Note: the PDK is modified. The flow below ran on ASAP7 with modified .lib files, in which the cells' delays, pin capacitances and power were randomly rescaled. The results are therefore not those of the original ASAP7. The other PDK files (.lef, .gds, wire RC) are unchanged.

<file path="config.mk">
export PLATFORM = asap7
export DESIGN_NAME = pipe_exe_mdu
export DESIGN_NICKNAME = d
export VERILOG_FILES = /design/src/rtl/pipe_exe_mdu.sv
export SDC_FILE = /design/constraint.sdc
export NUM_CORES = 1
export LEC_CHECK = 0
export BUFFER_PORTS_ARGS = -buffer_cell BUFx2_ASAP7_75t_R
export CORE_MARGIN = 2.5
export CORE_UTILIZATION = 68
export CORNER = TC
export DETAILED_ROUTE_END_ITERATION = 8
export PLACE_DENSITY = 0.89
export SLEW_MARGIN = 30
export SYNTH_ARGS = -nofsm -noshare
export SYNTH_HDL_FRONTEND = slang
export SYNTH_SLANG_ARGS = --single-unit
export TC_NLDM_LIB_FILES = /design/modified/asap7sc7p5t_AO_RVT_TT_nldm_211120.lib /design/modified/asap7sc7p5t_INVBUF_RVT_TT_nldm_220122.lib /design/modified/asap7sc7p5t_OA_RVT_TT_nldm_211120.lib /design/modified/asap7sc7p5t_SIMPLE_RVT_TT_nldm_211120.lib /design/modified/asap7sc7p5t_SEQ_RVT_TT_nldm_220123.lib
</file>
<file path="constraint.sdc">
# times in ps, capacitances in fF
create_clock -name clock -period 1880 [get_ports clock]
set_clock_uncertainty 5 [all_clocks]
set_input_delay 94 -clock clock [delete_from_list [all_inputs] [get_ports clock]]
set_output_delay 94 -clock clock [all_outputs]
set_load 0.5 [all_outputs]
</file>
<file path="src/rtl/pipe_exe_mdu.sv">
// Iterative 32x32 multiply / divide unit for the execute stage.
// Owns HI/LO and stalls the front of the pipeline while an operation iterates.
module pipe_exe_mdu (
  input  logic        clock,
  input  logic        reset,
  input  logic        estart,
  input  logic [1:0]  eop,
  input  logic [31:0] ea,
  input  logic [31:0] eb,
  input  logic        emthi,
  input  logic        emtlo,
  input  logic        eflush,
  output logic        stall,
  output logic        busy,
  output logic        done,
  output logic [31:0] hi,
  output logic [31:0] lo
);

  typedef enum logic [1:0] {IDLE, RUN, DONE} state_t;

  state_t      state, state_nxt;
  logic        is_div, sa, sb;
  logic [31:0] opa, opb;
  logic [63:0] acc, acc_step;
  logic [4:0]  count;

  logic        start, div0, sa_in, sb_in;
  logic [31:0] abs_a, abs_b;
  logic [32:0] sum, rem_sh, diff;
  logic [63:0] prod;
  logic [31:0] res_hi, res_lo;

  assign start = (state == IDLE) && estart && !eflush;
  assign div0  = start && eop[1] && (eb == 32'd0);
  assign sa_in = ~eop[0] & ea[31];
  assign sb_in = ~eop[0] & eb[31];
  assign abs_a = sa_in ? -ea : ea;
  assign abs_b = sb_in ? -eb : eb;

  // NOTE: state registers use non-blocking assignments so every flop samples pre-edge values.
  always_ff @(posedge clock or posedge reset) begin
    if (reset) state <= IDLE;
    else       state <= state_nxt;
  end

  always_comb begin
    state_nxt = state;
    case (state)
      IDLE:    if (start) state_nxt = div0 ? DONE : RUN;
      RUN:     if (eflush) state_nxt = IDLE;
               else if (count == 5'd31) state_nxt = DONE;
      DONE:    state_nxt = IDLE;
      default: state_nxt = IDLE;
    endcase
  end

  // NOTE: stall decodes the inputs combinationally so the upstream registers freeze in the start cycle itself.
  always_comb begin
    stall = start || (state == RUN);
    busy  = (state != IDLE);
    done  = (state == DONE);
  end

  // One iteration: shift-add (multiplier LSB first) or restoring shift-subtract (dividend MSB first).
  always_comb begin
    sum    = {1'b0, acc[63:32]} + {1'b0, (opb[0] ? opa : 32'd0)};
    rem_sh = {acc[63:32], opa[31]};
    diff   = rem_sh - {1'b0, opb};
    if (is_div) begin
      if (rem_sh >= {1'b0, opb}) acc_step = {diff[31:0], acc[30:0], 1'b1};
      else                       acc_step = {rem_sh[31:0], acc[30:0], 1'b0};
    end else begin
      acc_step = {sum, acc[31:1]};
    end
  end

  // Sign correction applied to the final iteration's value.
  always_comb begin
    prod = (sa ^ sb) ? -acc_step : acc_step;
    if (is_div) begin
      res_lo = (sa ^ sb) ? -acc_step[31:0]  : acc_step[31:0];
      res_hi = sa        ? -acc_step[63:32] : acc_step[63:32];
    end else begin
      res_hi = prod[63:32];
      res_lo = prod[31:0];
    end
  end

  // NOTE: every datapath register has a defined reset value, since an aborted operation must leave nothing stale.
  always_ff @(posedge clock or posedge reset) begin
    if (reset) begin
      is_div <= 1'b0;
      sa     <= 1'b0;
      sb     <= 1'b0;
      opa    <= 32'd0;
      opb    <= 32'd0;
      acc    <= 64'd0;
      count  <= 5'd0;
      hi     <= 32'd0;
      lo     <= 32'd0;
    end else begin
      case (state)
        IDLE: begin
          if (start) begin
            is_div <= eop[1];
            sa     <= sa_in;
            sb     <= sb_in;
            opa    <= abs_a;
            opb    <= abs_b;
            acc    <= 64'd0;
            count  <= 5'd0;
            if (div0) begin
              hi <= ea;
              lo <= 32'hFFFF_FFFF;
            end
          end else if (!estart && !eflush) begin
            if (emthi) hi <= ea;
            if (emtlo) lo <= ea;
          end
        end
        RUN: begin
          if (!eflush) begin
            acc   <= acc_step;
            count <= count + 5'd1;
            if (is_div) opa <= opa << 1;
            else        opb <= opb >> 1;
            if (count == 5'd31) begin
              hi <= res_hi;
              lo <= res_lo;
            end
          end
        end
        default: ;
      endcase
    end
  end

endmodule

</file>
<file path="asap7_excerpts/config.mk">
# Excerpt of asap7/config.mk
# A value set with ?= is a default, which the design's own settings replace.
export DONT_USE_CELLS          = *x1p*_ASAP7* *xp*_ASAP7*
export DONT_USE_CELLS          += SDF* ICG*
export IO_PLACER_H             ?= M4
export IO_PLACER_V             ?= M5
export MIN_ROUTING_LAYER       ?= M2
export MIN_CLK_ROUTING_LAYER   ?= M4
export MAX_ROUTING_LAYER       ?= M7
</file>
<file path="asap7_excerpts/tech.lef">
# Excerpt of asap7/lef/asap7_tech_1x_201209.lef
LAYER M1
  TYPE ROUTING ;
  DIRECTION VERTICAL ;
  PITCH 0.036 ;
  WIDTH 0.018 ;
END M1
LAYER M2
  TYPE ROUTING ;
  DIRECTION HORIZONTAL ;
  WIDTH 0.018 ;
  PITCH 0.045 0.036 ;
END M2
LAYER M3
  TYPE ROUTING ;
  DIRECTION VERTICAL ;
  PITCH 0.036 ;
  WIDTH 0.018 ;
END M3
LAYER M4
  TYPE ROUTING ;
  DIRECTION HORIZONTAL ;
  PITCH 0.048 ;
  WIDTH 0.024 ;
END M4
LAYER M5
  TYPE ROUTING ;
  DIRECTION VERTICAL ;
  PITCH 0.048 ;
  WIDTH 0.024 ;
END M5
LAYER M6
  TYPE ROUTING ;
  DIRECTION HORIZONTAL ;
  PITCH 0.064 ;
  WIDTH 0.032 ;
END M6
LAYER M7
  TYPE ROUTING ;
  DIRECTION VERTICAL ;
  PITCH 0.064 ;
  WIDTH 0.032 ;
  TYPE ROUTING ;
  DIRECTION VERTICAL ;
END M7
# Excerpt of asap7/lef/asap7sc7p5t_28_R_1x_220121a.lef
SITE asap7sc7p5t
  CLASS CORE ;
  SIZE 0.054 BY 0.270 ;
END asap7sc7p5t
</file>
<file path="asap7_excerpts/setRC.tcl">
# Excerpt of asap7/setRC.tcl
# Resistance in kohm and capacitance in fF, per um of wire. Final timing uses extracted values instead.
set_layer_rc -layer M2 -resistance 4.62311E-02 -capacitance 1.84542E-01
set_layer_rc -layer M3 -resistance 3.63251E-02 -capacitance 1.53955E-01
set_layer_rc -layer M4 -resistance 2.03083E-02 -capacitance 1.89434E-01
set_layer_rc -layer M5 -resistance 1.93005E-02 -capacitance 1.71593E-01
set_layer_rc -layer M6 -resistance 1.18619E-02 -capacitance 1.76146E-01
set_layer_rc -layer M7 -resistance 1.25311E-02 -capacitance 1.47030E-01
set_wire_rc -signal -resistance 3.23151E-02 -capacitance 1.73323E-01
set_wire_rc -clock -resistance 5.13971E-02 -capacitance 1.44549E-01
</file>
<file path="asap7_excerpts/modified/cells.lib">
/* Modified .lib (not the original ASAP7 values) */
/* An excerpt, not the whole library; the values are the modified ones that the flow read. Cells:
   for some kinds of gate, the type with the most instances after synthesis (run 1). It also covers
   part of the worst setup path after synthesis (run 1). Some of that path's arcs have their delay
   table, with only the index points near the path's slews and loads. Where several tables fit an
   arc's edges, the slowest sets its delay; tables that set no delay on this path are left out.
   Further tables are examples, with their first few index points only. All files have the units and
   conditions of the first. Other cells, attributes and tables are omitted. */
/* /design/modified/asap7sc7p5t_AO_RVT_TT_nldm_211120.lib (modified) */
library (asap7sc7p5t_AO_RVT_TT_nldm_211120) {
  delay_model : table_lookup;
  capacitive_load_unit (1,ff);
  leakage_power_unit : "1pW";
  time_unit : "1ps";
  voltage_unit : "1V";
  nom_voltage : 0.7;
  lu_table_template (delay_template_7x7_x1) {
    variable_1 : input_net_transition;
    variable_2 : total_output_net_capacitance;
  }
  power_lut_template (power_template_7x7_x1) {
    variable_1 : input_transition_time;
    variable_2 : total_output_net_capacitance;
  }
  cell (AO21x1_ASAP7_75t_R) {
    area : 0.08748;
    leakage_power () {
      value : 121.333;
    }
    pin (Y) {
      direction : output;
      function : "(A1 * A2) + (B)";
      max_capacitance : 46.08;
      internal_power () {
        related_pin : "B";
        when : "(!A1 * !A2)";
        rise_power (power_template_7x7_x1) {
          index_1 ("5, 10, 20");
          index_2 ("0.72, 1.44, 2.88");
          values ( \
            "0.0636754, 0.0662294, 0.0683204", \
            "0.0610546, 0.0634643, 0.0656321", \
            "0.0584867, 0.0605176, 0.0632533" \
          );
        }
      }
    }
    pin (A1) {
      direction : input;
      capacitance : 0.544905;
    }
    pin (A2) {
      direction : input;
      capacitance : 0.55862;
    }
    pin (B) {
      direction : input;
      capacitance : 0.559322;
    }
  }
  cell (AOI21x1_ASAP7_75t_R) {
    area : 0.11664;
    pin (Y) {
      direction : output;
      function : "(!A1 * !B) + (!A2 * !B)";
      max_capacitance : 23.04;
      timing () {
        related_pin : "A2";
        timing_sense : negative_unate;
        timing_type : combinational;
        cell_fall (delay_template_7x7_x1) {
          index_1 ("20, 40");
          index_2 ("0.72, 1.44, 2.88");
          values ( \
            "7.67543, 9.35298, 12.3906", \
            "9.71656, 11.7456, 15.2829" \
          );
        }
      }
    }
    pin (A1) {
      direction : input;
      capacitance : 1.09027;
    }
    pin (A2) {
      direction : input;
      capacitance : 0.944023;
    }
    pin (B) {
      direction : input;
      capacitance : 1.11168;
    }
  }
}
/* /design/modified/asap7sc7p5t_INVBUF_RVT_TT_nldm_220122.lib (modified) */
library (asap7sc7p5t_INVBUF_RVT_TT_nldm_211120) {
  lu_table_template (delay_template_7x7_x1) {
    variable_1 : input_net_transition;
    variable_2 : total_output_net_capacitance;
  }
  cell (BUFx2_ASAP7_75t_R) {
    area : 0.0729;
    leakage_power () {
      value : 154.161;
    }
    pin (Y) {
      direction : output;
      function : "A";
      max_capacitance : 92.16;
      timing () {
        related_pin : "A";
        timing_sense : positive_unate;
        timing_type : combinational;
        cell_fall (delay_template_7x7_x1) {
          index_1 ("10, 20, 40");
          index_2 ("5.76, 11.52, 23.04");
          values ( \
            "20.5114, 27.4801, 41.0661", \
            "23.0512, 30.0933, 43.6726", \
            "27.8681, 34.8648, 48.3838" \
          );
        }
      }
    }
    pin (A) {
      direction : input;
      capacitance : 0.710591;
    }
  }
  cell (INVx1_ASAP7_75t_R) {
    area : 0.04374;
    leakage_power () {
      value : 43.9966;
    }
    pin (Y) {
      direction : output;
      function : "!A";
      max_capacitance : 46.08;
      timing () {
        related_pin : "A";
        timing_sense : negative_unate;
        timing_type : combinational;
        cell_fall (delay_template_7x7_x1) {
          index_1 ("40, 80");
          index_2 ("0.72, 1.44, 2.88, 5.76");
          values ( \
            "10.0844, 13.5452, 18.6832, 26.6372", \
            "13.1917, 18.0256, 25.2294, 35.8283" \
          );
        }
      }
    }
    pin (A) {
      direction : input;
      capacitance : 0.830704;
    }
  }
}
/* /design/modified/asap7sc7p5t_OA_RVT_TT_nldm_211120.lib (modified) */
library (asap7sc7p5t_OA_RVT_TT_nldm_211120) {
  lu_table_template (delay_template_7x7_x1) {
    variable_1 : input_net_transition;
    variable_2 : total_output_net_capacitance;
  }
  cell (OA21x2_ASAP7_75t_R) {
    area : 0.10206;
    leakage_power () {
      value : 117.363;
    }
    pin (Y) {
      direction : output;
      function : "(A1 * B) + (A2 * B)";
      max_capacitance : 92.16;
      timing () {
        related_pin : "B";
        timing_sense : positive_unate;
        timing_type : combinational;
        when : "(A1 * !A2)";
        cell_fall (delay_template_7x7_x1) {
          index_1 ("10, 20");
          index_2 ("1.44, 2.88, 5.76");
          values ( \
            "12.91, 14.9695, 18.5249", \
            "15.3922, 17.4518, 21.021" \
          );
        }
      }
    }
    pin (A1) {
      direction : input;
      capacitance : 0.771011;
    }
    pin (A2) {
      direction : input;
      capacitance : 0.812998;
    }
    pin (B) {
      direction : input;
      capacitance : 0.795989;
    }
  }
}
/* /design/modified/asap7sc7p5t_SIMPLE_RVT_TT_nldm_211120.lib (modified) */
library (asap7sc7p5t_SIMPLE_RVT_TT_nldm_211120) {
  lu_table_template (delay_template_7x7_x1) {
    variable_1 : input_net_transition;
    variable_2 : total_output_net_capacitance;
  }
  power_lut_template (power_template_7x7_x1) {
    variable_1 : input_transition_time;
    variable_2 : total_output_net_capacitance;
  }
  cell (AND2x2_ASAP7_75t_R) {
    area : 0.08748;
    leakage_power () {
      value : 146.79;
    }
    pin (Y) {
      direction : output;
      function : "(A * B)";
      max_capacitance : 92.16;
    }
    pin (A) {
      direction : input;
      capacitance : 0.550992;
    }
    pin (B) {
      direction : input;
      capacitance : 0.600007;
    }
  }
  cell (AND5x1_ASAP7_75t_R) {
    area : 0.11664;
    pin (Y) {
      direction : output;
      function : "(A * B * C * D * E)";
      max_capacitance : 368.64;
      timing () {
        related_pin : "A";
        timing_sense : positive_unate;
        timing_type : combinational;
        cell_rise (delay_template_7x7_x1) {
          index_1 ("10, 20, 40");
          index_2 ("5.76, 11.52");
          values ( \
            "38.76, 54.9875", \
            "40.3523, 56.6028", \
            "44.0361, 60.2977" \
          );
        }
      }
    }
    pin (A) {
      direction : input;
      capacitance : 0.587618;
    }
    pin (B) {
      direction : input;
      capacitance : 0.533135;
    }
    pin (C) {
      direction : input;
      capacitance : 0.532077;
    }
    pin (D) {
      direction : input;
      capacitance : 0.533717;
    }
    pin (E) {
      direction : input;
      capacitance : 0.575727;
    }
  }
  cell (FAx1_ASAP7_75t_R) {
    area : 0.20412;
    pin (CON) {
      direction : output;
      function : "(!A * !B) + (!A * !CI) + (!B * !CI)";
      max_capacitance : 46.08;
      timing () {
        related_pin : "CI";
        timing_sense : negative_unate;
        timing_type : combinational;
        when : "(!A * B)";
        cell_rise (delay_template_7x7_x1) {
          index_1 ("10, 20");
          index_2 ("1.44, 2.88");
          values ( \
            "18.1143, 26.1157", \
            "20.288, 28.2784" \
          );
        }
      }
    }
    pin (SN) {
      direction : output;
      function : "(A * B * !CI) + (A * !B * CI) + (!A * B * CI) + (!A * !B * !CI)";
      max_capacitance : 46.08;
    }
    pin (A) {
      direction : input;
      capacitance : 2.63082;
    }
    pin (B) {
      direction : input;
      capacitance : 2.87526;
    }
    pin (CI) {
      direction : input;
      capacitance : 2.15202;
    }
  }
  cell (MAJx2_ASAP7_75t_R) {
    area : 0.13122;
    leakage_power () {
      value : 178.943;
    }
    pin (Y) {
      direction : output;
      function : "(A * B) + (A * C) + (B * C)";
      max_capacitance : 92.16;
    }
    pin (A) {
      direction : input;
      capacitance : 0.86057;
    }
    pin (B) {
      direction : input;
      capacitance : 1.6239;
    }
    pin (C) {
      direction : input;
      capacitance : 1.38097;
    }
  }
  cell (NAND2x1_ASAP7_75t_R) {
    area : 0.08748;
    leakage_power () {
      value : 130.467;
    }
    pin (Y) {
      direction : output;
      function : "(!A) + (!B)";
      max_capacitance : 46.08;
    }
    pin (A) {
      direction : input;
      capacitance : 1.03969;
    }
    pin (B) {
      direction : input;
      capacitance : 1.03985;
    }
  }
  cell (NAND3x1_ASAP7_75t_R) {
    area : 0.16038;
    pin (Y) {
      direction : output;
      function : "(!A) + (!B) + (!C)";
      max_capacitance : 46.08;
      timing () {
        related_pin : "B";
        timing_sense : negative_unate;
        timing_type : combinational;
        cell_rise (delay_template_7x7_x1) {
          index_1 ("10, 20");
          index_2 ("0.72, 1.44, 2.88, 5.76");
          values ( \
            "16.6031, 20.2213, 27.2327, 40.9885", \
            "20.874, 24.5104, 31.4816, 45.2167" \
          );
        }
      }
    }
    pin (A) {
      direction : input;
      capacitance : 1.35826;
    }
    pin (B) {
      direction : input;
      capacitance : 1.32335;
    }
    pin (C) {
      direction : input;
      capacitance : 1.2684;
    }
  }
  cell (NOR2x1_ASAP7_75t_R) {
    area : 0.08748;
    leakage_power () {
      value : 97.6547;
    }
    pin (Y) {
      direction : output;
      function : "(!A * !B)";
      max_capacitance : 46.08;
      timing () {
        related_pin : "A";
        timing_sense : negative_unate;
        timing_type : combinational;
        cell_rise (delay_template_7x7_x1) {
          index_1 ("5, 10");
          index_2 ("0.72, 1.44");
          values ( \
            "7.78677, 10.1407", \
            "9.04829, 11.4208" \
          );
        }
      }
    }
    pin (A) {
      direction : input;
      capacitance : 1.2517;
    }
    pin (B) {
      direction : input;
      capacitance : 1.27147;
    }
  }
  cell (OR3x1_ASAP7_75t_R) {
    area : 0.08748;
    leakage_power () {
      value : 119.532;
    }
    pin (Y) {
      direction : output;
      function : "(A) + (B) + (C)";
      max_capacitance : 46.08;
      timing () {
        related_pin : "C";
        timing_sense : positive_unate;
        timing_type : combinational;
        cell_fall (delay_template_7x7_x1) {
          index_1 ("5, 10, 20");
          index_2 ("0.72, 1.44, 2.88, 5.76");
          values ( \
            "24.3257, 27.4361, 32.6053, 41.5599", \
            "25.2944, 28.4236, 33.6003, 42.5286", \
            "27.1114, 30.2362, 35.3915, 44.349" \
          );
        }
      }
    }
    pin (A) {
      direction : input;
      capacitance : 0.869518;
    }
    pin (B) {
      direction : input;
      capacitance : 0.813001;
    }
    pin (C) {
      direction : input;
      capacitance : 0.813422;
    }
  }
  cell (TIEHIx1_ASAP7_75t_R) {
    area : 0.04374;
    leakage_power () {
      value : 1.0522;
    }
    pin (H) {
      direction : output;
      function : "1";
    }
  }
  cell (XNOR2x2_ASAP7_75t_R) {
    area : 0.16038;
    leakage_power () {
      value : 189.23;
    }
    pin (Y) {
      direction : output;
      function : "(A * B) + (!A * !B)";
      max_capacitance : 92.16;
      timing () {
        related_pin : "B";
        timing_sense : negative_unate;
        timing_type : combinational;
        when : "!A";
        cell_fall (delay_template_7x7_x1) {
          index_1 ("5, 10");
          index_2 ("1.44, 2.88");
          values ( \
            "31.0578, 34.3833", \
            "32.4079, 35.7026" \
          );
        }
      }
      internal_power () {
        related_pin : "B";
        when : "!A";
        rise_power (power_template_7x7_x1) {
          index_1 ("5, 10");
          index_2 ("1.44, 2.88, 5.76");
          values ( \
            "0.386856, 0.393048, 0.399132", \
            "0.383728, 0.389664, 0.395525" \
          );
        }
      }
    }
    pin (A) {
      direction : input;
      capacitance : 1.17691;
    }
    pin (B) {
      direction : input;
      capacitance : 1.13782;
    }
  }
}
/* /design/modified/asap7sc7p5t_SEQ_RVT_TT_nldm_220123.lib (modified) */
library (asap7sc7p5t_SEQ_RVT_TT_nldm_220123) {
  lu_table_template (delay_template_7x7) {
    variable_1 : input_net_transition;
    variable_2 : total_output_net_capacitance;
  }
  power_lut_template (passive_power_template_7x1) {
    variable_1 : input_transition_time;
  }
  cell (DFFASRHQNx1_ASAP7_75t_R) {
    area : 0.37908;
    leakage_power () {
      value : 343.38;
    }
    pin (QN) {
      direction : output;
      function : "IQN";
      max_capacitance : 46.08;
      timing () {
        related_pin : "CLK";
        timing_sense : non_unate;
        timing_type : rising_edge;
        cell_fall (delay_template_7x7) {
          index_1 ("5, 10");
          index_2 ("1.44, 2.88");
          values ( \
            "72.6663, 84.0201", \
            "74.8224, 86.1818" \
          );
        }
      }
    }
    pin (CLK) {
      direction : input;
      capacitance : 0.666575;
      internal_power () {
        when : "(!D * !RESETN * !SETN * !QN)";
        rise_power (passive_power_template_7x1) {
          index_1 ("5, 10");
          values ( \
            "0.288375, 0.285237" \
          );
        }
      }
    }
    pin (D) {
      direction : input;
      capacitance : 0.808818;
    }
    pin (RESETN) {
      direction : input;
      capacitance : 1.0653;
    }
    pin (SETN) {
      direction : input;
      capacitance : 1.55441;
    }
    ff (IQN,IQNN) {
      clear : "!SETN";
      clocked_on : "CLK";
      next_state : "!D";
      preset : "!RESETN";
    }
  }
}
</file>
# results with the modified .lib
=== Yosys cells after proc, flatten, opt, wreduce, memory -nomap -nowiden ===
Index checks and enable logic that the tools add are counted.

* Word-level logic and storage cells: 98
* Register bits after elaboration: 202
* Input port bits: 72
* Output and inout port bits: 67

* Equality and inequality tests: 13
* Magnitude comparators: 1
* Add/subtract/negate cells: 8
* Reduce and logical (&&, ||, !) cells: 19
* Bitwise operators: 4
* Mux-type cells: 43

{| class="wikitable"
|+ Operators with widths
! operator !! number
|-
| $mux W32 || 25
|-
| $mux W64 || 5
|-
| $pmux W32 S2 || 4
|-
| $neg A32 Y32 || 4
|-
| $pmux W64 S2 || 1
|-
| $neg A64 Y64 || 1
|-
| $add A32 B32 Y33 || 1
|-
| $ge A33 B32 Y1 || 1
|-
| $logic_not A32 Y1 || 1
|-
| $sub A32 B32 Y32 || 1
|-
| $ne A3 B3 Y1 const B || 4
|-
| $reduce_and A6 Y1 || 2
|-
| $mux W5 || 2
|-
| $ne A2 B2 Y1 const B || 5
|-
| $pmux W5 S2 || 1
|-
| $mux W2 || 4
|-
| $reduce_and A4 Y1 || 2
|-
| $add A5 B1 Y5 const B || 1
|-
| $eq A5 B5 Y1 const B || 1
|-
| $logic_and A1 B1 Y1 || 5
|-
| $pmux W2 S2 || 1
|-
| $reduce_and A2 Y1 || 2
|-
| $reduce_bool A2 Y1 || 2
|-
| $ne A3 B2 Y1 const B || 1
|-
| 9 further kinds || 11
|}

=== Longest topological paths before layout ===
Gate-level depths: netlist (run 1).

* Word-level depth: 9
* Mapped depth: 22
* Depth with buffers taken out: 16

=== Worst setup path before layout (run 1) ===
OpenSTA, ideal clock, no wires.

* Path type: register to register
* From: register opb[0]
* To: register hi[20]
* Setup time: 27.2 ps
* Slack: 1206.9 ps
* Cell stages (with the launch flop): 23
* Clock period less this slack: 673.1 ps
* Arrival time: 640.9 ps
* Buffers on the path: 6
* Data required time: 1847.8 ps
* Cell sequence: DFFASRHQNx1 BUFx2 BUFx2 BUFx2 BUFx2 BUFx2 BUFx2 OR2x2 FAx1 INVx1 OR4x1 OA21x2 NAND3x1 AO21x1 AOI21x1 OR3x1 NAND3x1 AND5x1 AND5x1 OA21x2 XNOR2x2 OA211x2 AOI21x1

* Cells in the longest elaborated chain, start to end: 9
* Elaborated cells between the ends (all ways): 14
* Those cells by class: add/sub: 4; order compare: 1; mux: 9

{| class="wikitable"
|+ Ends and longest elaborated chain
! element !! line !! source
|-
| start: declaration || 24 || <nowiki>logic [31:0] opa, opb;</nowiki>
|-
| start signal: assignment || 110 || <nowiki>opb <= abs_b;</nowiki>
|-
| start signal: assignment || 127 || <nowiki>else opb <= opb >> 1;</nowiki>
|-
| $mux W32, or another cell as far along || 67 || <nowiki>sum = {1'b0, acc[63:32]} + {1'b0, (opb[0] ? opa : 32'd0)};</nowiki>
|-
| $add A32 B32 Y33 or $mux W64 (tied branches) || 67, 71 ||
|-
| $mux W64 (*) || 70 || <nowiki>if (is_div) begin</nowiki>
|-
| $neg A64 Y64 or $neg A32 Y32 (tied branches) || 80, 83 ||
|-
| $mux W64 or $mux W32 (tied branches) || 80, 83 ||
|-
| $mux W32 (*) || 81 || <nowiki>if (is_div) begin</nowiki>
|-
| $mux W32 (*) || 128 || <nowiki>if (count == 5'd31) begin</nowiki>
|-
| $mux W32 (*) || 123 || <nowiki>if (!eflush) begin</nowiki>
|-
| $pmux W32 S2 (*) || 103 || <nowiki>case (state)</nowiki>
|-
| end signal: assignment || 129 || <nowiki>hi <= res_hi;</nowiki>
|-
| end: declaration || 16 || <nowiki>output logic [31:0] hi,</nowiki>
|}

Mark *: on every way between the ends. The rest lies on a longest branch, timed or not. The select of a mux whose other input is x is not followed.
A chain may end at the register's enable or synchronous reset.

=== Worst setup path in the final report (run 1) ===
* From: register opb[0]
* To: register hi[24]

The elaborated chain is that of the path after synthesis.

=== Use of the excerpt's cells after synthesis (run 1) ===
{| class="wikitable"
|+ Instances and area
! library cell !! number !! area of all instances (um^2)
|-
| AO21x1 || 216 || 18.896
|-
| DFFASRHQNx1 || 202 || 76.574
|-
| BUFx2 || 187 || 13.632
|-
| INVx1 || 178 || 7.786
|-
| XNOR2x2 || 160 || 25.661
|-
| AND2x2 || 155 || 13.559
|-
| OA21x2 || 143 || 14.595
|-
| OR3x1 || 139 || 12.160
|-
| NAND2x1 || 116 || 10.148
|-
| AOI21x1 || 91 || 10.614
|-
| NOR2x1 || 84 || 7.348
|-
| MAJx2 || 35 || 4.593
|-
| AND5x1 || 23 || 2.683
|-
| NAND3x1 || 21 || 3.368
|-
| FAx1 || 2 || 0.408
|-
| TIEHIx1 || 1 || 0.044
|-
| other types (27) || 808 || 97.861
|-
| total || 2561 || 319.929
|}

=== Slew, load and delay along the worst setup path after synthesis (run 1) ===
OpenSTA, ideal clock, no wires.

* Path type: register to register
* Clock arrival at the launching flip-flop: 0.0 ps

{| class="wikitable"
|+ Arcs
! library cell !! timing arc !! edge in and out !! slew at the input (ps) !! fanout !! output load (fF) !! arc delay (ps) !! arrival at the output (ps)
|-
| DFFASRHQNx1 || CLK to QN || rise to fall || 0.0 || 2 || 1.54 || 71.3 || 71.3
|-
| BUFx2 || A to Y || fall to fall || 35.6 || 10 || 8.92 || 30.7 || 102.0
|-
| BUFx2 || A to Y || fall to fall || 24.7 || 10 || 8.98 || 28.1 || 130.1
|-
| BUFx2 || A to Y || fall to fall || 24.7 || 10 || 9.97 || 29.3 || 159.4
|-
| BUFx2 || A to Y || fall to fall || 27.0 || 10 || 9.69 || 29.5 || 188.9
|-
| BUFx2 || A to Y || fall to fall || 26.4 || 10 || 10.03 || 29.8 || 218.7
|-
| BUFx2 || A to Y || fall to fall || 27.2 || 10 || 9.89 || 29.8 || 248.5
|-
| OR2x2 || A to Y || fall to fall || 26.9 || 1 || 2.15 || 26.6 || 275.1
|-
| FAx1 || CI to CON || fall to rise || 13.0 || 2 || 1.97 || 21.7 || 296.8
|-
| INVx1 || A to Y || rise to fall || 42.1 || 4 || 2.76 || 18.6 || 315.4
|-
| OR4x1 || D to Y || fall to fall || 21.0 || 1 || 0.79 || 34.9 || 350.3
|-
| OA21x2 || B to Y || fall to fall || 13.5 || 3 || 2.87 || 15.8 || 366.1
|-
| NAND3x1 || B to Y || fall to rise || 11.1 || 4 || 2.84 || 27.5 || 393.7
|-
| AO21x1 || A1 to Y || rise to rise || 47.6 || 6 || 4.47 || 28.0 || 421.7
|-
| AOI21x1 || A2 to Y || rise to fall || 30.2 || 1 || 0.81 || 9.0 || 430.6
|-
| OR3x1 || C to Y || fall to fall || 11.6 || 2 || 1.88 || 30.3 || 460.9
|-
| NAND3x1 || B to Y || fall to rise || 17.1 || 4 || 3.17 || 31.6 || 492.6
|-
| AND5x1 || D to Y || rise to rise || 48.2 || 7 || 4.77 || 43.5 || 536.1
|-
| AND5x1 || A to Y || rise to rise || 35.5 || 1 || 0.81 || 29.2 || 565.3
|-
| OA21x2 || A2 to Y || rise to rise || 12.2 || 1 || 1.14 || 15.1 || 580.4
|-
| XNOR2x2 || B to Y || rise to fall || 7.7 || 1 || 0.72 || 30.1 || 610.6
|-
| OA211x2 || A2 to Y || fall to fall || 8.7 || 1 || 1.11 || 21.8 || 632.4
|-
| AOI21x1 || B to Y || fall to rise || 10.0 || 1 || 0.81 || 8.5 || 640.9
|}

* Arrival time: 640.9 ps
* Data required time: 1847.8 ps
* Slack: 1206.9 ps

# results with the modified .lib
==> run_results.csv, run 1 <==
group,metric,value,unit
sta,drv_slew,0,
clocking,cts_buffers,13,
critical_path,required,1913,ps
floorplanning,rows,79,
floorplanning,die-width,26.7,microns
routing,wl_per_cell,3.08,microns
sta,tns,0,ps
critical_path,cp_cell_sequence,"INVx1 > AND3x1 > AOI221x1 > AO21x1 > OA21x2 > OAI21x1 > NAND2x1 > AOI221x1 > AND5x1 > AND5x1 > AO21x1 > XNOR2x2 > OA211x2 > AOI21x1",
routing,post-route-drc-count,0,
logic_synthesis,yosysSeqAreaShare,0.239,
logic_synthesis,yosysWarnings,1,
pwr,p_per_area,3860,mW/mm^2
clocking,clock_path_buffers,3,
critical_path,r2r_end,"hi[24]",
final_layout,final_util,0.734,
pwr,ir_drop,0.00215,V
critical_path,arrival,816,ps
floorplanning,core,461,sq um
critical_path,critPathMaxFanout,28,
clocking,htree_levels,1,
critical_path,r2r-start,"opb[0]",
final_layout,diodes,0,
job,max_cap_viol_count,0,
global_routing,grt_max_degree,131,
sta,fin_crit,783,ps
final_layout,drive_above_1_share,0.362,
global_routing,grt_usage,0.144,
floorplanning,ios,139,
clocking,clk_pin_slew_worst_paths,16,ps
placement,io_buffers,138,
placement,place_hpwl,6910,microns
routing,antenna_left,0,
critical_path,path_buf_inv,1,
critical_path,rrSetupSlack,1097,ps
pwr,p_leak,0.251,uW
sta,rsz0062_at_grt,"no",
logic_synthesis,synth.avg_cell_area,0.125,sq um
clocking,cts_tree,"done",
worst_hold_path,hp-class,"input pin to async pin",
routing,vias_per_cell,9.35,
logic_synthesis,synth-async-reset-ratio,1.00,
final_layout,layout.nets,2822,
clocking,cts_setup_buffers,0,
clocking,clockRootBuffer,"BUFx8",
clocking,clk_latency,66,ps
logic_synthesis,ys_seq_elements,202,
sta,slew_headroom,0.159,
critical_path,critPathKind,"flip-flop to flip-flop",
routing,via_count,27200,
critical_path,slowest_delay,134,ps
critical_path,crit_slowest_cell,"DFFASRHQNx1",
logic_synthesis,ys.flop_type,"DFFASRHQNx1",
global_routing,grt_overflow_total,0,
floorplanning,initial_utilization,0.694,
critical_path,critPathTopFamily,"compound AO/OA/AOI/OAI gates",
clocking,clock-sinks,202,
logic_synthesis,netlist_instances,2561,
floorplanning,dieArea,712,sq um
routing,detail_route.iter0.violations,874,
clocking,holdBufCountCts,0,
logic_synthesis,synth_top_area_cell,"DFFASRHQNx1",
critical_path,start_kind,"flip-flop",
final_layout,areaGrowthSynthToFinish,5.71,%
floorplanning,die_h,26.7,microns
sta,fmax,1280,MHz
status,status,"finished, final reports clean",
logic_synthesis,synthDistinctLibCells,43,
logic_synthesis,netlist_area,320,sq um
critical_path,critPathCaptureType,"flip-flop",
sta,fin_crit_sh,0.416,
logic_synthesis,ys_top_cells_by_area,"DFFASRHQNx1 (24%), XNOR2x2 (8.0%), AO21x1 (5.9%)",
critical_path,reg2reg_depth,14,
routing,wl,8980,microns
logic_synthesis,synth.top_cell.area_share,0.239,
clocking,postCtsResizedCells,0,
routing,dr.pass1.iters,4,
sta,hold_viol,0,
sta,tightest_slew,269,ps
placement,gp_congestion,0.659,
global_routing,first_global_vias,23100,
global_routing,grt_pass1_wl,13200,microns
sta,setup_viol,0,
flip-flops by register name, indices dropped and copies added (netlist names):
| signal | count |
|---|---|
| acc | 64 |
| count | 5 |
| hi | 32 |
| is_div | 1 |
| lo | 32 |
| opa | 32 |
| opb | 32 |
| sa | 1 |
| sb | 1 |
| state | 2 |
Yosys cell counts, types with 2 or more instances:
cell         count
BUFx4            5
OAI22x1         55
INVx1          178
FAx1             2
OR2x2           92
AND2x2         155
AO221x1         17
AND5x1          23
BUFx3            3
OA211x2        104
DFFASRHQNx1    202
BUFx2          187
AO31x2          12
AOI21x1         91
OA21x2         143
OR4x1           54
AO21x1         216
AO22x1          22
NAND2x1        116
AO33x2           8
XNOR2x2        160
NAND3x1         21
AO32x1          11
NOR2x1          84
AOI221x1        12
AND4x1          48
OR5x1           28
AO211x2          8
NOR3x1          11
OA22x2          26
OAI21x1         64
AOI211x1        14
XOR2x2          53
OR3x1          139
AND3x1         134
MAJx2           35
AOI22x1         15
OA31x2           8
power breakdown:
part	leakage [uW]	internal [uW]	switching, uW
clock	0.00748	53.8	62.8
sequential	0.0413	196	103
combinational	0.202	368	523
total	0.251	618	689
cell usage in the layout (no fill, tap or decap), types with 92 or more instances in the layout:
cell	instances
NAND2x1	116
XNOR2x2	160
AND2x2	155
DFFASRHQNx1	202
BUFx2	139
OA21x2	143
AND3x1	134
OR3x1	139
OR2x2	92
TIEHIx1	202
INVx1	176
OA211x2	104
AO21x1	215
layout make-up:
type / instances / area [sq um]
clock inverters: 6 / 0.510
well taps: 158 / 4.61
tie cells: 202 / 8.84
fillers: 2251 / 123
inverters: 178 / 7.84
multi-input cells: 1985 / 221
repair buffers: 166 / 14.7
clock buffers: 16 / 4.04
flip-flops and latches: 202 / 76.6
kinds of logic after synthesis:
logic type / count (synthesis) / synth area share
AND/OR/NAND/NOR: 905 / 0.264
adder cells (fa/ha/maj): 37 / 0.0156
flip-flops: 202 / 0.239
AO/OA/AOI/OAI: 829 / 0.304
XOR/XNOR: 214 / 0.107
other: 1 / 0.000137
buffers and inverters: 373 / 0.0694
how the worst max path moves through the flow:
stage            from      to  slack [ps]  depth (start not counted)
3_5_place_dp   opb[0]  hi[20]        1120                         14
4_1_cts        opb[0]  hi[20]        1116                         14
6_report       opb[0]  hi[24]        1097                         14
5_1_grt        opb[0]  hi[20]        1084                         14
2_1_floorplan   reset  acc[0]        1184                          1
3_3_place_gp   opb[0]  hi[20]        1135                         14
per-layer routing:
layer | GRT usage | vias up | wire (microns)
M1 | - | 9380 | -
M6 | 0.00153 | 0 | 22
M7 | 0 | - | 0
M5 | 0.0419 | 27 | 481
M4 | 0.0481 | 416 | 1620
M2 | 0.304 | 14400 | 2340
M3 | 0.306 | 3032 | 4510
per-stage QoR:
| stage | area (sq um) | hold WS [ps] | cells | setup slack (ps) | total power (uW) |
|---|---|---|---|---|---|
| after floorplan | 329 | 60.3 | 2762 | 1184 | 1050 |
| after global placement | 331 | 62.5 | 2881 | 1135 | 1160 |
| after detailed placement | 332 | 63.9 | 2886 | 1120 | 1170 |
| after CTS | 336 | 29.4 | 2908 | 1116 | 1290 |
| after global routing | 338 | 9.35 | 2913 | 1084 | 1330 |
| final | 338 | 14.1 | 2913 | 1097 | 1310 |
Note: power is estimated with default switching activity, not from simulation.
==> inputs of run 2 (changes only) <==
--- a/config.mk
+++ b/config.mk
@@ -7,10 +7,10 @@
 export LEC_CHECK = 0
 export BUFFER_PORTS_ARGS = -buffer_cell BUFx2_ASAP7_75t_R
 export CORE_MARGIN = 2.5
-export CORE_UTILIZATION = 68
+export CORE_UTILIZATION = 63
 export CORNER = TC
 export DETAILED_ROUTE_END_ITERATION = 8
-export PLACE_DENSITY = 0.89
+export PLACE_DENSITY = 0.84
 export SLEW_MARGIN = 30
 export SYNTH_ARGS = -nofsm -noshare
 export SYNTH_HDL_FRONTEND = slang
==> constraint.sdc (replaced) <==
# times in ps, capacitances in fF
create_clock -name clock -period 810 [get_ports clock]
set_clock_uncertainty 5 [all_clocks]
set_input_delay 40.5 -clock clock [delete_from_list [all_inputs] [get_ports clock]]
set_output_delay 40.5 -clock clock [all_outputs]
set_load 0.5 [all_outputs]
# results with the modified .lib
==> run_results.csv, run 2 (synthesis results as in run 1) <==
group,metric,value,unit
clocking,clock_path_buffers,3,
global_routing,first_global_vias,23200,
floorplanning,initial_utilization,0.643,
final_layout,areaGrowthSynthToFinish,6.92,%
routing,post-route-drc-count,0,
floorplanning,dieArea,758,sq um
clocking,htree_levels,1,
critical_path,crit_path_frequent_cell,"AND4x1",
placement,pre_cts_ws,149,ps
final_layout,largest_reg_flops,64,
critical_path,start_kind,"flip-flop",
pwr,p_leak,0.257,uW
global_routing,grt_max_degree,118,
floorplanning,core,497,sq um
critical_path,critPathMaxFanout,56,
critical_path,arrival,708,ps
critical_path,reg2reg_depth,15,
clocking,cts_tree,"done",
sta,tightest_slew,253,ps
critical_path,critPathKind,"flip-flop to flip-flop",
routing,wl,9070,microns
floorplanning,rows,82,
sta,setup_viol,0,
clocking,postCtsResizedCells,0,
pwr,p_int,1450,uW
routing,dr.pass1.iters,4,
worst_hold_path,whs_path_depth,4,
sta,slew_headroom,0.209,
status,status,"finished, final reports clean",
routing,wl_per_cell,3.08,microns
clocking,clockRootBuffer,"BUFx8",
pwr,power_frac_seq,0.218,
sta,fmax,1480,MHz
job,max_cap_viol_count,0,
sta,drv_slew,0,
final_layout,layout_common_cells,"AO21x1 (215), DFFASRHQNx1 (202), TIEHIx1 (202), INVx1 (176), XNOR2x2 (160)",
critical_path,slowest_delay,95,ps
global_routing,grt_usage,0.135,
sta,fin_crit_sh,0.835,
floorplanning,die_h,27.5,microns
pwr,ir_drop,0.00338,V
clocking,clk_pin_slew_worst_paths,19,ps
clocking,clock-sinks,202,
placement,place_hpwl,6990,microns
clocking,cts_buffers,13,
critical_path,required,842,ps
sta,rsz0062_at_grt,"no",
final_layout,layout.nets,2851,
critical_path,crit_slowest_cell,"DFFASRHQNx1",
critical_path,critPathCaptureType,"flip-flop",
sta,hold_viol,0,
final_layout,drive_above_1_share,0.369,
clocking,cts_setup_buffers,0,
worst_hold_path,hp-class,"input pin to flip-flop",
placement,io_buffers,138,
clocking,holdBufCountCts,15,
global_routing,grt_overflow_total,0,
routing,detail_route.iter0.violations,871,
global_routing,grt_busiest_layer,"M3",
pwr,swShare,0.524,
pwr,p_per_area,8930,mW/mm^2
routing,vias_per_cell,9.21,
pwr,clockPowerShare,0.088,
final_layout,diodes,0,
final_layout,top_register,"acc",
global_routing,grt_pass1_wl,13300,microns
global_routing,m3_usage,0.291,
pwr,switchingPower,1600,uW
placement,gp_congestion,0.687,
clocking,clk_latency,63,ps
floorplanning,ios,139,
sta,fin_crit,676,ps
pwr,p_comb_frac,0.694,
routing,via_count,27200,
global_routing,m2_usage,0.285,
routing,antenna_left,0,
critical_path,cp_cell_sequence,"BUFx6f > BUFx24 > XNOR2x2 > AND4x1 > AND4x1 > OR4x1 > OR2x2 > OR4x1 > NAND3x1 > AND4x1 > AND5x1 > AO31x2 > XNOR2x2 > AO21x1 > OAI21x1",
sta,tns,0,ps
sta,setup_ws,134,ps
global_routing,gr-usage-m4,0.0396,
final_layout,layout_commonest_cell,"AO21x1",
floorplanning,die-width,27.5,microns
[run 2: changes by cell type in the layout (fill, tap and decap cells not counted)]
| cell | previous run | this run |
|---|---|---|
| BUFx4f | 2 | 3 |
| BUFx24 | 3 | 8 |
| BUFx2 | 139 | 154 |
| INVx3 | 5 | 3 |
| BUFx16f | 12 | 10 |
| INVx4 | 1 | 2 |
| INVx5 | 0 | 1 |
| INVx8 | 1 | 0 |
| BUFx3 | 13 | 21 |
| INVx6 | 0 | 1 |
| BUFx10 | 1 | 2 |
[run 2: final cells by class]
type	count	area [sq um]
flip-flops and latches	202	76.6
tie cells	202	8.84
clock buffers	15	3.97
inverters	178	7.84
clock inverters	6	0.525
well taps	164	4.78
multi-input cells	1985	221
repair buffers	195	18.4
fillers	2604	155
[run 2: worst max-delay path: cells and delay by family (launching register included)]
family | cells | cell delay (ps)
buf+inv | 2 | 46
compound gates | 3 | 42
xor+xnor | 2 | 78
flops | 1 | 95
simple gates | 8 | 324
[run 2: path summary, 6_finish.rpt]
path | from | to | slack [ps]
min in group asynchronous | reset | state[1] | 4
setup reg to reg | opb[0] | hi[26] | 134
setup / recovery | opb[0] | hi[26] | 134
max in group asynchronous | reset | opa[7] | 626
hold / removal | ea[26] | lo[26] | 4
hold reg to reg | acc[0] | acc[0] | 63
[run 2: layer usage]
| metal | vias up | routed length (microns) |
|---|---|---|
| M1 | 9436 | - |
| M2 | 14800 | 2560 |
| M3 | 2650 | 4620 |
| M4 | 306 | 1450 |
| M5 | 7 | 442 |
| M6 | 0 | 3 |
| M7 | - | 0 |
[run 2: metrics by stage]
step,instance area (sq um),cells,hold slack [ps],power [uW],util
global route,342,2947,0.837,3120,0.688
CTS,338,2938,0.0403,2990,0.681
global placement,332,2898,44.6,2690,0.668
detailed placement,333,2902,45.0,2720,0.669
finish,342,2947,3.96,3060,0.688
floorplan,329,2762,36.9,2430,-
[run 2: power by group through the flow]
stage	clock [uW]	sequential (uW)	combinational, uW
2_1_floorplan	0	559	1870
3_3_place_gp	0	666	2030
3_5_place_dp	0	670	2050
4_1_cts	269	663	2060
5_1_grt	278	673	2170
6_report	270	666	2120
